--- src/rtl/alu_pkg.sv ---
// rtl/alu_pkg.sv - shared opcodes, sequencer states and default width for the 4-bit ALU
package alu_pkg;

   localparam int WIDTH_DEF = 4;

   localparam logic [2:0] ALU_ADD  = 3'b000;
   localparam logic [2:0] ALU_SUB  = 3'b001;
   localparam logic [2:0] ALU_NOT  = 3'b010;
   localparam logic [2:0] ALU_AND  = 3'b011;
   localparam logic [2:0] ALU_OR   = 3'b100;
   localparam logic [2:0] ALU_XOR  = 3'b101;
   localparam logic [2:0] ALU_LESS = 3'b110;
   localparam logic [2:0] ALU_EQ   = 3'b111;

   typedef enum logic [1:0] {
      IDLE = 2'd0,
      EXEC = 2'd1,
      HOLD = 2'd2
   } state_e;

endpackage

--- src/rtl/alu_cmd_seq_if.sv ---
// rtl/alu_cmd_seq_if.sv - command, ALU-side and response signals of the ALU command sequencer
interface alu_cmd_seq_if #(
   parameter int WIDTH = 4,
   parameter int CNT_W = 8
);
   logic             cmd_valid;
   logic             cmd_ready;
   logic [2:0]       cmd_op;
   logic [WIDTH-1:0] cmd_a;
   logic [WIDTH-1:0] cmd_b;
   logic             cmd_acc;

   logic [WIDTH-1:0] alu_a;
   logic [WIDTH-1:0] alu_b;
   logic [2:0]       alu_ctr;
   logic [WIDTH-1:0] alu_out;
   logic             alu_of;
   logic             alu_zf;
   logic             alu_cf;
   logic             alu_less;

   logic             rsp_valid;
   logic             rsp_ready;
   logic [WIDTH-1:0] rsp_result;
   logic             rsp_of;
   logic             rsp_zf;
   logic             rsp_cf;
   logic             rsp_less;

   logic [WIDTH-1:0] acc;
   logic [CNT_W-1:0] op_cnt;

   modport slave (
      input  cmd_valid, cmd_op, cmd_a, cmd_b, cmd_acc,
      input  alu_out, alu_of, alu_zf, alu_cf, alu_less,
      input  rsp_ready,
      output cmd_ready, alu_a, alu_b, alu_ctr,
      output rsp_valid, rsp_result, rsp_of, rsp_zf, rsp_cf, rsp_less,
      output acc, op_cnt
   );

   modport master (
      output cmd_valid, cmd_op, cmd_a, cmd_b, cmd_acc,
      output alu_out, alu_of, alu_zf, alu_cf, alu_less,
      output rsp_ready,
      input  cmd_ready, alu_a, alu_b, alu_ctr,
      input  rsp_valid, rsp_result, rsp_of, rsp_zf, rsp_cf, rsp_less,
      input  acc, op_cnt
   );
endinterface

--- src/rtl/alu_cmd_seq.sv ---
// rtl/alu_cmd_seq.sv - IDLE/EXEC/HOLD sequencer feeding the combinational ALU and returning its result
// Optional sticky overflow flag: ALU_CMD_SEQ_STICKY_OF_EN
module alu_cmd_seq
   import alu_pkg::*;
#(
   parameter int WIDTH = WIDTH_DEF,
   parameter int CNT_W = 8
) (
   input  logic clk,
   input  logic rst,
`ifdef ALU_CMD_SEQ_STICKY_OF_EN
   input  logic sticky_clr,
   output logic sticky_of,
`endif
   alu_cmd_seq_if.slave bus
);

   localparam logic [1:0] S_IDLE = IDLE;
   localparam logic [1:0] S_EXEC = EXEC;
   localparam logic [1:0] S_HOLD = HOLD;

   logic [1:0]       state_q, state_d;
   logic [WIDTH-1:0] alu_a_q, alu_a_d;
   logic [WIDTH-1:0] alu_b_q, alu_b_d;
   logic [2:0]       alu_ctr_q, alu_ctr_d;
   logic [WIDTH-1:0] result_q, result_d;
   logic [3:0]       flags_q, flags_d;
   logic             rsp_valid_q, rsp_valid_d;
   logic [WIDTH-1:0] acc_q, acc_d;
   logic [CNT_W-1:0] op_cnt_q, op_cnt_d;
   logic             cmd_ready;
   logic             take;

   assign cmd_ready = (state_q == S_IDLE) || (state_q == S_HOLD && bus.rsp_ready);
   assign take      = bus.cmd_valid && cmd_ready;

   always_comb begin
      state_d     = state_q;
      alu_a_d     = alu_a_q;
      alu_b_d     = alu_b_q;
      alu_ctr_d   = alu_ctr_q;
      result_d    = result_q;
      flags_d     = flags_q;
      rsp_valid_d = rsp_valid_q;
      acc_d       = acc_q;
      op_cnt_d    = op_cnt_q;
      case (state_q)
         S_EXEC: begin
            result_d    = bus.alu_out;
            acc_d       = bus.alu_out;
            flags_d     = {bus.alu_of, bus.alu_zf, bus.alu_cf, bus.alu_less};
            rsp_valid_d = 1'b1;
            state_d     = S_HOLD;
         end
         S_HOLD: begin
            if (bus.rsp_ready) begin
               op_cnt_d    = op_cnt_q + CNT_W'(1);
               rsp_valid_d = 1'b0;
               state_d     = S_IDLE;
            end
         end
         S_IDLE: ;
         default: state_d = S_IDLE;
      endcase
      // acc_q already holds the result captured in the previous EXEC
      if (take) begin
         alu_a_d   = bus.cmd_acc ? acc_q : bus.cmd_a;
         alu_b_d   = bus.cmd_b;
         alu_ctr_d = bus.cmd_op;
         state_d   = S_EXEC;
      end
   end

   always_ff @(posedge clk or posedge rst) begin
      if (rst) begin
         state_q     <= S_IDLE;
         alu_a_q     <= '0;
         alu_b_q     <= '0;
         alu_ctr_q   <= '0;
         result_q    <= '0;
         flags_q     <= '0;
         rsp_valid_q <= 1'b0;
         acc_q       <= '0;
         op_cnt_q    <= '0;
      end else begin
         state_q     <= state_d;
         alu_a_q     <= alu_a_d;
         alu_b_q     <= alu_b_d;
         alu_ctr_q   <= alu_ctr_d;
         result_q    <= result_d;
         flags_q     <= flags_d;
         rsp_valid_q <= rsp_valid_d;
         acc_q       <= acc_d;
         op_cnt_q    <= op_cnt_d;
      end
   end

`ifdef ALU_CMD_SEQ_STICKY_OF_EN
   logic sticky_q, sticky_d;

   always_comb begin
      sticky_d = sticky_q;
      if (sticky_clr)
         sticky_d = 1'b0;
      if (state_q == S_EXEC && bus.alu_of)
         sticky_d = 1'b1;
   end

   always_ff @(posedge clk or posedge rst) begin
      if (rst)
         sticky_q <= 1'b0;
      else
         sticky_q <= sticky_d;
   end

   assign sticky_of = sticky_q;
`endif

   assign bus.cmd_ready  = cmd_ready;
   assign bus.alu_a      = alu_a_q;
   assign bus.alu_b      = alu_b_q;
   assign bus.alu_ctr    = alu_ctr_q;
   assign bus.rsp_valid  = rsp_valid_q;
   assign bus.rsp_result = result_q;
   assign bus.rsp_of     = flags_q[3];
   assign bus.rsp_zf     = flags_q[2];
   assign bus.rsp_cf     = flags_q[1];
   assign bus.rsp_less   = flags_q[0];
   assign bus.acc        = acc_q;
   assign bus.op_cnt     = op_cnt_q;

endmodule

--- src/flat_wrapper.sv ---
// flat-port wrapper written by rule: the top's interface ports become plain ports
module alu_cmd_seq_flat import alu_pkg::*;
#(
   parameter int WIDTH = WIDTH_DEF,
   parameter int CNT_W = 8
)
  (clk, rst, bus_cmd_valid, bus_cmd_op, bus_cmd_a, bus_cmd_b, bus_cmd_acc, bus_alu_out, bus_alu_of, bus_alu_zf, bus_alu_cf, bus_alu_less, bus_rsp_ready, bus_cmd_ready, bus_alu_a, bus_alu_b, bus_alu_ctr, bus_rsp_valid, bus_rsp_result, bus_rsp_of, bus_rsp_zf, bus_rsp_cf, bus_rsp_less, bus_acc, bus_op_cnt);
  alu_cmd_seq_if #(.WIDTH(WIDTH), .CNT_W(CNT_W)) bus_i ();
  input  logic clk;
  input  logic rst;
  input wire logic [$bits(bus_i.cmd_valid)-1:0] bus_cmd_valid;
  input wire logic [$bits(bus_i.cmd_op)-1:0] bus_cmd_op;
  input wire logic [$bits(bus_i.cmd_a)-1:0] bus_cmd_a;
  input wire logic [$bits(bus_i.cmd_b)-1:0] bus_cmd_b;
  input wire logic [$bits(bus_i.cmd_acc)-1:0] bus_cmd_acc;
  input wire logic [$bits(bus_i.alu_out)-1:0] bus_alu_out;
  input wire logic [$bits(bus_i.alu_of)-1:0] bus_alu_of;
  input wire logic [$bits(bus_i.alu_zf)-1:0] bus_alu_zf;
  input wire logic [$bits(bus_i.alu_cf)-1:0] bus_alu_cf;
  input wire logic [$bits(bus_i.alu_less)-1:0] bus_alu_less;
  input wire logic [$bits(bus_i.rsp_ready)-1:0] bus_rsp_ready;
  output wire logic [$bits(bus_i.cmd_ready)-1:0] bus_cmd_ready;
  output wire logic [$bits(bus_i.alu_a)-1:0] bus_alu_a;
  output wire logic [$bits(bus_i.alu_b)-1:0] bus_alu_b;
  output wire logic [$bits(bus_i.alu_ctr)-1:0] bus_alu_ctr;
  output wire logic [$bits(bus_i.rsp_valid)-1:0] bus_rsp_valid;
  output wire logic [$bits(bus_i.rsp_result)-1:0] bus_rsp_result;
  output wire logic [$bits(bus_i.rsp_of)-1:0] bus_rsp_of;
  output wire logic [$bits(bus_i.rsp_zf)-1:0] bus_rsp_zf;
  output wire logic [$bits(bus_i.rsp_cf)-1:0] bus_rsp_cf;
  output wire logic [$bits(bus_i.rsp_less)-1:0] bus_rsp_less;
  output wire logic [$bits(bus_i.acc)-1:0] bus_acc;
  output wire logic [$bits(bus_i.op_cnt)-1:0] bus_op_cnt;
  assign bus_i.cmd_valid = bus_cmd_valid;
  assign bus_i.cmd_op = bus_cmd_op;
  assign bus_i.cmd_a = bus_cmd_a;
  assign bus_i.cmd_b = bus_cmd_b;
  assign bus_i.cmd_acc = bus_cmd_acc;
  assign bus_i.alu_out = bus_alu_out;
  assign bus_i.alu_of = bus_alu_of;
  assign bus_i.alu_zf = bus_alu_zf;
  assign bus_i.alu_cf = bus_alu_cf;
  assign bus_i.alu_less = bus_alu_less;
  assign bus_i.rsp_ready = bus_rsp_ready;
  assign bus_cmd_ready = bus_i.cmd_ready;
  assign bus_alu_a = bus_i.alu_a;
  assign bus_alu_b = bus_i.alu_b;
  assign bus_alu_ctr = bus_i.alu_ctr;
  assign bus_rsp_valid = bus_i.rsp_valid;
  assign bus_rsp_result = bus_i.rsp_result;
  assign bus_rsp_of = bus_i.rsp_of;
  assign bus_rsp_zf = bus_i.rsp_zf;
  assign bus_rsp_cf = bus_i.rsp_cf;
  assign bus_rsp_less = bus_i.rsp_less;
  assign bus_acc = bus_i.acc;
  assign bus_op_cnt = bus_i.op_cnt;
  alu_cmd_seq #(.WIDTH(WIDTH), .CNT_W(CNT_W)) u_core (.clk(clk), .rst(rst), .bus(bus_i));
endmodule
--- config.mk ---
export PLATFORM = asap7
export DESIGN_NAME = alu_cmd_seq_flat
export DESIGN_NICKNAME = d
export VERILOG_FILES = /design/src/rtl/alu_pkg.sv /design/src/rtl/alu_cmd_seq_if.sv /design/src/rtl/alu_cmd_seq.sv /design/src/flat_wrapper.sv
export SDC_FILE = /design/constraint.sdc
export NUM_CORES = 1
export LEC_CHECK = 0
export ABC_AREA = 1
export BUFFER_PORTS_ARGS = -buffer_cell BUFx2_ASAP7_75t_R
export CORE_MARGIN = 0.75
export CORE_UTILIZATION = 51
export CORNER = BC
export CTS_CLUSTER_DIAMETER = 8
export DETAILED_ROUTE_END_ITERATION = 12
export PLACE_DENSITY = 0.92
export SYNTH_ARGS = -nofsm -noshare
export SYNTH_HDL_FRONTEND = slang
export SYNTH_SLANG_ARGS = --single-unit
--- constraint.sdc ---
# times in ps, capacitances in fF
create_clock -name clk -period 210 [get_ports clk]
set_clock_uncertainty 10 [all_clocks]
set_input_delay 42 -clock clk [delete_from_list [all_inputs] [get_ports clk]]
set_output_delay 42 -clock clk [all_outputs]
set_load 3 [all_outputs]
--- asap7_excerpts/config.mk ---
# Some lines of asap7/config.mk
# The design's config.mk overrides what is set with ?=.
export DONT_USE_CELLS          = *x1p*_ASAP7* *xp*_ASAP7*
export DONT_USE_CELLS          += SDF* ICG*
export MIN_ROUTING_LAYER       ?= M2
export MIN_CLK_ROUTING_LAYER   ?= M4
export MAX_ROUTING_LAYER       ?= M7
--- asap7_excerpts/tech.lef ---
# Some lines of asap7/lef/asap7_tech_1x_201209.lef
LAYER M1
  TYPE ROUTING ;
  DIRECTION VERTICAL ;
  PITCH 0.036 ;
  WIDTH 0.018 ;
END M1
LAYER M2
  TYPE ROUTING ;
  DIRECTION HORIZONTAL ;
  WIDTH 0.018 ;
  PITCH 0.045 0.036 ;
END M2
LAYER M3
  TYPE ROUTING ;
  DIRECTION VERTICAL ;
  PITCH 0.036 ;
  WIDTH 0.018 ;
END M3
LAYER M4
  TYPE ROUTING ;
  DIRECTION HORIZONTAL ;
  PITCH 0.048 ;
  WIDTH 0.024 ;
END M4
LAYER M5
  TYPE ROUTING ;
  DIRECTION VERTICAL ;
  PITCH 0.048 ;
  WIDTH 0.024 ;
END M5
LAYER M6
  TYPE ROUTING ;
  DIRECTION HORIZONTAL ;
  PITCH 0.064 ;
  WIDTH 0.032 ;
END M6
LAYER M7
  TYPE ROUTING ;
  DIRECTION VERTICAL ;
  PITCH 0.064 ;
  WIDTH 0.032 ;
  TYPE ROUTING ;
  DIRECTION VERTICAL ;
END M7
# Some lines of asap7/lef/asap7sc7p5t_28_R_1x_220121a.lef
SITE asap7sc7p5t
  CLASS CORE ;
  SIZE 0.054 BY 0.270 ;
END asap7sc7p5t
--- asap7_excerpts/setRC.tcl ---
# Some lines of asap7/setRC.tcl
# Resistance in kohm and capacitance in fF, per um of wire. Final timing uses extracted values instead.
set_layer_rc -layer M2 -resistance 4.62311E-02 -capacitance 1.84542E-01
set_layer_rc -layer M3 -resistance 3.63251E-02 -capacitance 1.53955E-01
set_layer_rc -layer M4 -resistance 2.03083E-02 -capacitance 1.89434E-01
set_layer_rc -layer M5 -resistance 1.93005E-02 -capacitance 1.71593E-01
set_layer_rc -layer M6 -resistance 1.18619E-02 -capacitance 1.76146E-01
set_layer_rc -layer M7 -resistance 1.25311E-02 -capacitance 1.47030E-01
set_wire_rc -signal -resistance 3.23151E-02 -capacitance 1.73323E-01
set_wire_rc -clock -resistance 5.13971E-02 -capacitance 1.44549E-01
--- asap7_excerpts/cells.lib ---
/* An excerpt, not the whole library; the values are those that the flow read. Cells: for some kinds
   of gate, the type with the most total area after synthesis (run 1). Some cells of the worst setup
   path after synthesis (run 1) are included. Some of that path's arcs have their delay table, with
   only the index points near the path's slews and loads. Where several tables fit an arc's edges,
   the slowest sets its delay; tables that set no delay on this path are left out. The other tables
   are samples, cut to their first index points. All files have the units and conditions of the
   first. Other cells, attributes and tables are omitted. */
/* asap7/lib/NLDM/asap7sc7p5t_INVBUF_RVT_FF_nldm_220122.lib.gz */
library (asap7sc7p5t_INVBUF_RVT_FF_nldm_211120) {
  delay_model : table_lookup;
  capacitive_load_unit (1,ff);
  leakage_power_unit : "1pW";
  time_unit : "1ps";
  voltage_unit : "1V";
  nom_temperature : 0;
  nom_voltage : 0.77;
  operating_conditions (PVT_0P77V_0C) {
    process : 1;
    temperature : 0;
    voltage : 0.77;
  }
  lu_table_template (delay_template_7x7_x1) {
    variable_1 : input_net_transition;
    variable_2 : total_output_net_capacitance;
  }
  cell (BUFx12f_ASAP7_75t_R) {
    area : 0.26244;
    pin (Y) {
      direction : output;
      function : "A";
      max_capacitance : 368.64;
      timing () {
        related_pin : "A";
        timing_sense : positive_unate;
        timing_type : combinational;
        cell_fall (delay_template_7x7_x1) {
          index_1 ("20, 40, 80");
          index_2 ("5.76, 11.52, 23.04");
          values ( \
            "16.8647, 18.6264, 21.5805", \
            "21.2243, 23.0763, 26.1282", \
            "27.3667, 29.3252, 32.5475" \
          );
        }
      }
    }
    pin (A) {
      direction : input;
      capacitance : 2.60175;
    }
  }
  cell (INVx1_ASAP7_75t_R) {
    area : 0.04374;
    leakage_power () {
      value : 32.6162;
    }
    pin (Y) {
      direction : output;
      function : "!A";
      max_capacitance : 46.08;
    }
    pin (A) {
      direction : input;
      capacitance : 0.683716;
    }
  }
}
/* asap7/lib/NLDM/asap7sc7p5t_OA_RVT_FF_nldm_211120.lib.gz */
library (asap7sc7p5t_OA_RVT_FF_nldm_211120) {
  lu_table_template (delay_template_7x7_x1) {
    variable_1 : input_net_transition;
    variable_2 : total_output_net_capacitance;
  }
  cell (OA21x2_ASAP7_75t_R) {
    area : 0.10206;
    pin (Y) {
      direction : output;
      function : "(A1 * B) + (A2 * B)";
      max_capacitance : 92.16;
      timing () {
        related_pin : "B";
        timing_sense : positive_unate;
        timing_type : combinational;
        when : "(A1 * !A2)";
        cell_rise (delay_template_7x7_x1) {
          index_1 ("10, 20, 40, 80");
          index_2 ("1.44, 2.88, 5.76, 11.52");
          values ( \
            "17.1387, 19.688, 24.067, 32.0298", \
            "18.9316, 21.4773, 25.8598, 33.8223", \
            "21.713, 24.3251, 28.7729, 36.8195", \
            "25.7161, 28.3808, 32.8934, 40.9589" \
          );
        }
      }
    }
    pin (A1) {
      direction : input;
      capacitance : 0.618357;
    }
    pin (A2) {
      direction : input;
      capacitance : 0.64849;
    }
    pin (B) {
      direction : input;
      capacitance : 0.636321;
    }
  }
}
/* asap7/lib/NLDM/asap7sc7p5t_SIMPLE_RVT_FF_nldm_211120.lib.gz */
library (asap7sc7p5t_SIMPLE_RVT_FF_nldm_250407) {
  lu_table_template (delay_template_7x7) {
    variable_1 : input_net_transition;
    variable_2 : total_output_net_capacitance;
  }
  cell (NAND2x1_ASAP7_75t_R) {
    area : 0.08748;
    cell_leakage_power : 73.0228;
    leakage_power () {
      value : 73.0228;
    }
    pin (Y) {
      direction : output;
      function : "(!A) + (!B)";
      max_capacitance : 46.08;
      timing () {
        related_pin : "B";
        timing_sense : negative_unate;
        timing_type : combinational;
        cell_rise (delay_template_7x7) {
          index_1 ("5, 10");
          index_2 ("0.72, 1.44, 2.88");
          values ( \
            "6.22961, 8.31209, 12.2772", \
            "7.80387, 9.91639, 13.8902" \
          );
        }
      }
    }
    pin (A) {
      direction : input;
      capacitance : 1.07898;
    }
    pin (B) {
      direction : input;
      capacitance : 1.08055;
    }
  }
  cell (NAND2x2_ASAP7_75t_R) {
    area : 0.1458;
    pin (Y) {
      direction : output;
      function : "(!A) + (!B)";
      max_capacitance : 92.16;
      timing () {
        related_pin : "B";
        timing_sense : negative_unate;
        timing_type : combinational;
        cell_fall (delay_template_7x7) {
          index_1 ("20, 40");
          index_2 ("5.76, 11.52");
          values ( \
            "13.9841, 20.1783", \
            "17.5801, 25.558" \
          );
        }
      }
    }
    pin (A) {
      direction : input;
      capacitance : 2.09909;
    }
    pin (B) {
      direction : input;
      capacitance : 2.22176;
    }
  }
  cell (NOR2x1_ASAP7_75t_R) {
    area : 0.08748;
    cell_leakage_power : 45.8729;
    leakage_power () {
      value : 45.8729;
    }
    pin (Y) {
      direction : output;
      function : "(!A * !B)";
      max_capacitance : 46.08;
    }
    pin (A) {
      direction : input;
      capacitance : 1.08944;
    }
    pin (B) {
      direction : input;
      capacitance : 1.10419;
    }
  }
}
/* asap7/lib/NLDM/asap7sc7p5t_SEQ_RVT_FF_nldm_220123.lib */
library (asap7sc7p5t_SEQ_RVT_FF_nldm_220123) {
  lu_table_template (delay_template_7x7) {
    variable_1 : input_net_transition;
    variable_2 : total_output_net_capacitance;
  }
  power_lut_template (passive_power_template_7x1) {
    variable_1 : input_transition_time;
  }
  cell (DFFASRHQNx1_ASAP7_75t_R) {
    area : 0.37908;
    leakage_power () {
      value : 190.671;
    }
    pin (QN) {
      direction : output;
      function : "IQN";
      max_capacitance : 46.08;
      timing () {
        related_pin : "CLK";
        timing_sense : non_unate;
        timing_type : rising_edge;
        cell_rise (delay_template_7x7) {
          index_1 ("5, 10");
          index_2 ("5.76, 11.52");
          values ( \
            "55.9834, 72.4464", \
            "57.5094, 74.0094" \
          );
        }
      }
    }
    pin (CLK) {
      direction : input;
      capacitance : 0.503152;
      internal_power () {
        when : "(!D * !RESETN * !SETN * !QN)";
        rise_power (passive_power_template_7x1) {
          index_1 ("5, 10, 20");
          values ( \
            "0.3345, 0.32966, 0.324972" \
          );
        }
      }
    }
    pin (D) {
      direction : input;
      capacitance : 0.623429;
    }
    pin (RESETN) {
      direction : input;
      capacitance : 0.802909;
    }
    pin (SETN) {
      direction : input;
      capacitance : 1.16446;
    }
    ff (IQN,IQNN) {
      clear : "!SETN";
      clocked_on : "CLK";
      next_state : "!D";
      preset : "!RESETN";
    }
  }
}
# Cells and area after synthesis (run 1), for the excerpt's cell types
# synth_cells_by_type
cell_type	n	total_area_um2
DFFASRHQNx1	30	11.372
INVx1	34	1.487
NAND2x1	17	1.487
NOR2x1	17	1.487
OA21x2	9	0.919
BUFx12f	1	0.262
NAND2x2	1	0.146
types not in the excerpt (14)	39	4.228
total	148	21.389

# Cell delays on the worst setup path before layout (run 1)
# No wires, ideal clock.
# synth_path_start
kind	flip-flop to flip-flop
launch_clk_at_ps	0.0
# synth_arcs
cell_type	arc	edge_in_out	input_slew_ps	load_fF	cell_delay_ps	t_out_ps
DFFASRHQNx1	CLK -> QN	rise -> rise	0.0	6.11	55.4	55.4
OA21x2	B -> Y	rise -> rise	45.8	5.90	29.6	85.0
NAND2x2	B -> Y	rise -> fall	22.1	6.93	15.7	100.7
BUFx12f	A -> Y	fall -> fall	21.5	9.94	18.5	119.1
NAND2x1	B -> Y	fall -> rise	9.0	0.64	7.2	126.4
OA21x2	B -> Y	rise -> rise	12.5	0.62	16.1	142.5
# synth_path_end
t_arrival_ps	142.5
required_ps	185.4
path_slack_ps	42.8

==> results.cfg, run 1 <==
[clock_network]
cts_repair_resize_count = 0
htree_levels = 2
cts.hold.buffers_added = 0
tritoncts.num_buffers = 5
numClockSinks = 30
tritoncts_clock_tree = built
cts_setup_buffers = 0
clkTransAtPathRegs_ps = 20
clock_tree.buffer_depth = 2
clock_latency_ps = 35
cts.root.buffer_cell = BUFx2

[critical_path]
crit_path_max_incr_delay_ps = 47
r2r_cells = 3
timing.rr.start = u_core.state_q[1]
worstPathCellList = OA21x2, BUFx2
rrSetupSlack_ps = 44
critPathKind = flip-flop to output pin
crit_start = u_core.state_q[1]
critical_path.startpoint_type = flip-flop
slowest_stage_cell_cp = DFFASRHQNx1
crit_end = bus_cmd_ready
critPathRequiredTime_ps = 158
critPathMaxFanout = 3
critical_path.reg2reg.endpoint = u_core.bus.alu_ctr[1]
endpoint_kind = output pin
crit_arrival_ps = 126

[route]
final_wl_um = 333
post_dr_wirelength_cell_um = 1.19
routed_via_density = 5.03
drt_pass1_iterations = 3
route.detailed.drc = 0
initialDrtViolationCount = 14
via_count = 1403
drt.antenna.violating_nets = 0

[synth]
async_flop_share_pct = 100
ys_top_cells_by_count = INVx1 (34), DFFASRHQNx1 (30), NAND2x1 (17), NOR2x1 (17), AO21x1 (14)
ys_top_cells_by_area = DFFASRHQNx1 (53%), INVx1 (7.0%), NAND2x1 (7.0%)
syn-cell-area_um2 = 21.4
yosys_warnings = 1
syn-mean-instance-area_um2 = 0.145
synthMostInstantiatedCell = INVx1
synth_area_leader_cell = DFFASRHQNx1
yosys_cell_types = 21
synth_top_flop_cell = DFFASRHQNx1
seq_area_frac_synth_pct = 53.2
ys_ff_latch = 30
share_of_the_synthesized_area_in_the_top_cell_type_pct = 53.2
post_synth_inst_count = 148

[timing]
fin_hold_ws_ps = 6.68
setup-violations-final = 0
number_of_hold_slack_violations_in_the_final_timing_report = 0
worst_pin_slew_ps = 84.7
max_slew_headroom_pct = 73.5
max_clock_freq_ghz = 5.61
final_critical_delay_including_setup_and_external_delays_ps = 178
fin_tns_setup_ps = 0
maxSlewViolCount = 0
grt_setup_unrepaired = false
final.period_utilization_pct = 84.8

[final_layout]
stdcell_count = 279
area_of_the_multi_input_gates_um2 = 7.60
sequential_cell_area_um2 = 11.4
syn2layout_area_growth_pct = 30.7
final_nets = 258
insertedDiodeCount = 0
final_layout_size_suffix_gt1_share_pct = 35.2
final_design_area_no_fill_um2 = 28.0
fillerInstances = 223

[floorplanning]
design.core.area_um2 = 39.9
design.die.area_um2 = 63.6
placementRows = 23
die_width_um = 7.98
ioPinCount = 57
dieHeight_um = 7.98
start_util_pct = 53.6

[flow_run]
cap_viol_max_count = 0

[placement]
globalplace.congestion = 0.524
placed_area_um2 = 27.4
hpwl_um = 267
post-place-cells = 273
io_buffers = 56

[power]
vdd_drop_max_uv = 9450
cellLeakagePower_nw = 12.2
power-per-cell-area_nw_per_um2 = 32200
post-layout-total-power_w = 0.000902

[global_route]
grt.total_usage_pct = 7.26
largest_net_degree_at_the_start_of_global_routing = 31
grt_pass1_wl_um = 559
globalRouteOverflowTotal = 0
first_global_vias = 1346

[run_status]
status = finished clean

[min_path]
hold_path_class = primary input to flip-flop
hold_path_start = bus_alu_zf
-- routing by layer --
metal	track usage (%)	wire, µm	vias to the layer above
M7	0	0	-
M6	0	0	0
M5	3.56	25	0
M4	3.17	37	32
M3	13.3	146	86
M2	16.0	124	713
M1	-	-	572
-- power breakdown --
group	internal (W)	switching, W	leakage (nW)	total [W]
clock	0.0000534	0.0000662	0.370	0.000120
combinational	0.000185	0.000233	8.35	0.000418
sequential	0.000304	0.0000603	3.52	0.000364
total	0.000542	0.000360	12.2	0.000902
-- worst min path at each step --
stage / endpoint / slack [ps] / depth (start not counted)
2_1_floorplan: u_core.bus.op_cnt[2] / 31 / 1
3_3_place_gp: u_core.bus.op_cnt[2] / 33 / 1
3_5_place_dp: u_core.bus.op_cnt[2] / 33 / 1
4_1_cts: u_core.bus.acc[3] / 6 / 2
5_1_grt: u_core.bus.acc[3] / 4 / 2
6_report: u_core.flags_q[2] / 7 / 2
-- cell families after synthesis --
logic type / count (synthesis) / share of synthesized area, %
AOI/OAI and AO/OA: 30 / 14.0
xor gates and xnor gates: 4 / 3.00
buffers and inverters: 43 / 11.1
DFF: 30 / 53.2
other: 1 / 0.204
and+or+nand+nor: 40 / 18.5
-- state kept, by name, summed over array words and instances, names as in the netlist --
name and count:
u_core.bus.op_cnt 8, u_core.bus.acc 4, u_core.bus.alu_a 4, u_core.bus.alu_b 4
u_core.flags_q 4, u_core.bus.alu_ctr 3, u_core.state_q 2, u_core.bus.rsp_valid 1
-- worst max-delay path, delay by kind of cell (launching register included) --
family | cells | cell delay [ps]
buf+inv | 1 | 19
flops | 1 | 47
compound gates | 1 | 25
-- metrics by stage --
step	utilization, %	setup WS [ps]
detailed placement	68.7	37.4
floorplan	-	42.8
finish	70.1	31.9
CTS	70.1	30.9
global route	70.1	27.1
global placement	68.7	39.8
-- final cells by class --
class / count / share of cell area, %
Multi-Input combinational cell: 74 / 27.2
Clock buffer: 6 / 1.93
Sequential cell: 30 / 40.7
Timing Repair Buffer: 58 / 15.2
Tap cell: 46 / 4.80
Inverter: 35 / 5.53
Tie cell: 30 / 4.69
-- layout by cell type, fill, tap and decap left out, types with 2 or more instances in the layout --
cell         netlist  layout
AO21x1            14      14
AOI21x1            2       2
BUFx2              5      61
BUFx3              1       2
DFFASRHQNx1       30      30
INVx1             34      34
NAND2x1           17      17
NOR2x1            17      17
NOR3x1             2       2
OA21x2             9       9
OAI21x1            4       4
TIEHIx1            1      30
XOR2x2             4       4
(Power assumes the default switching activity.)
==> inputs of run 2 (changes only) <==
- clock period: 210 -> 181 ps (I/O delays scaled with it)
==> results.cfg, run 2 (synthesis results as in run 1) <==
[placement]
post-place-cells = 273
hpwl_um = 279
placed_area_um2 = 27.4
globalplace.congestion = 0.519
detailedPlace.worstSlack_ps = 13.8
io_buffers = 56

[timing]
final.period_utilization_pct = 96.5
grt_setup_unrepaired = true
max_slew_headroom_pct = 74.0
finalWorstSetupSlack_ps = 6.36
maxSlewViolCount = 0
final_critical_delay_including_setup_and_external_delays_ps = 175
worst_pin_slew_ps = 83.1
fin_tns_setup_ps = 0
setup-violations-final = 0
number_of_hold_slack_violations_in_the_final_timing_report = 0
max_clock_freq_ghz = 5.73

[route]
route.detailed.drc = 0
post_dr_wirelength_cell_um = 1.23
initialDrtViolationCount = 13
routed_via_density = 5.05
drt.antenna.violating_nets = 0
via_count = 1490
final_wl_um = 363
drt_pass1_iterations = 2

[floorplanning]
design.die.area_um2 = 63.6
design.core.area_um2 = 39.9
start_util_pct = 53.6
dieHeight_um = 7.98
die_width_um = 7.98
ioPinCount = 57
placementRows = 23

[final_layout]
final_design_area_no_fill_um2 = 29.4
syn2layout_area_growth_pct = 37.3
insertedDiodeCount = 0
postLayoutCoreUtil_pct = 73.6
final_layout_size_suffix_gt1_share_pct = 39.4
layout_commonest_cell = BUFx2
largest_register_ffs = 8
fillerInstances = 200
most_used_cells_in_the_layout_excluding_fill_and_tap_cells = BUFx2 (75), INVx1 (34), DFFASRHQNx1 (30), TIEHIx1 (30)
final_nets = 272
stdcell_count = 295

[clock_network]
clkTransAtPathRegs_ps = 21
clock_latency_ps = 36
cts.root.buffer_cell = BUFx2
htree_levels = 2
numClockSinks = 30
clock_tree.buffer_depth = 2
tritoncts_clock_tree = built
cts_setup_buffers = 0
tritoncts.num_buffers = 5

[critical_path]
worstPathCellList = OA21x2, BUFx6f
crit_arrival_ps = 128
endpoint_kind = output pin
r2r_cells = 3
crit_path_max_incr_delay_ps = 49
crit_end = bus_cmd_ready
critPathRequiredTime_ps = 135
critPathMaxFanout = 3
critPathKind = flip-flop to output pin
worst-path-buf-inv = 1
timing.rr.start = u_core.state_q[1]
critical_path.startpoint_type = flip-flop
rrSetupSlack_ps = 12
critical_path.reg2reg.endpoint = u_core.bus.alu_b[3]
critical_path.top_delay_family = flip-flops
slowest_stage_cell_cp = DFFASRHQNx1
crit_start = u_core.state_q[1]
cp_num_cells = 2

[power]
cellLeakagePower_nw = 13.2
power-per-cell-area_nw_per_um2 = 37700
vdd_drop_max_uv = 11600

[global_route]
first_global_vias = 1438
largest_net_degree_at_the_start_of_global_routing = 31
grt_pass1_wl_um = 590
globalRouteOverflowTotal = 0
grt.total_usage_pct = 7.84

[run_status]
status = finished clean

[min_path]
hold_path_start = bus_cmd_op[2]
hold_path_class = primary input to flip-flop
worstHoldPathCells = 2

[flow_run]
cap_viol_max_count = 0
## run 2: cell type report
cell class / count / area, µm² / share of cell area (%)
sequential: 30 / 11.4 / 38.7
multi-input combinational: 74 / 7.60 / 25.9
tap: 46 / 1.34 / 4.57
inverter: 35 / 1.55 / 5.26
tie: 30 / 1.31 / 4.47
clock buffer: 8 / 0.846 / 2.88
timing repair buffer: 72 / 5.35 / 18.2
## run 2: metal layers
| metal | vias to the layer above | global-route usage [%] | wire length (µm) |
|---|---|---|---|
| M1 | 603 | - | - |
| M2 | 765 | 16.3 | 126 |
| M3 | 88 | 14.9 | 174 |
| M4 | 34 | 2.96 | 35 |
| M5 | 0 | 4.79 | 27 |
| M6 | 0 | 0 | 0 |
| M7 | - | 0 | 0 |
## run 2: where the power goes
group	leakage, nW	internal, W	switching (W)	total [W]
registers	3.52	0.000352	0.0000703	0.000422
logic	9.06	0.000221	0.000275	0.000497
clock network	0.641	0.000106	0.0000833	0.000189
## run 2: repair_timing
action / in CTS / in global routing
endpoints found under the setup margin: 0 / 1
resized for setup: 0 / 2
hold buffers: 7 / 7
hold endpoints to repair: 7 / 7
## run 2: how the worst min path moves through the flow
stage	end	slack, ps
after global routing	u_core.bus.alu_ctr[2]	0.2
after floorplan	u_core.flags_q[0]	29
after CTS	u_core.flags_q[0]	0.07
final	u_core.bus.alu_ctr[2]	3
after global placement	u_core.bus.op_cnt[5]	33
after detailed placement	u_core.bus.op_cnt[5]	33
## run 2: stage by stage
step                      hold slack, ps  total power, W
after global routing               0.177         0.00115
after CTS                         0.0739         0.00111
after detailed placement            33.3        0.000920
after global placement              32.9        0.000913
final                               3.09         0.00111
after floorplan                     29.1        0.000793
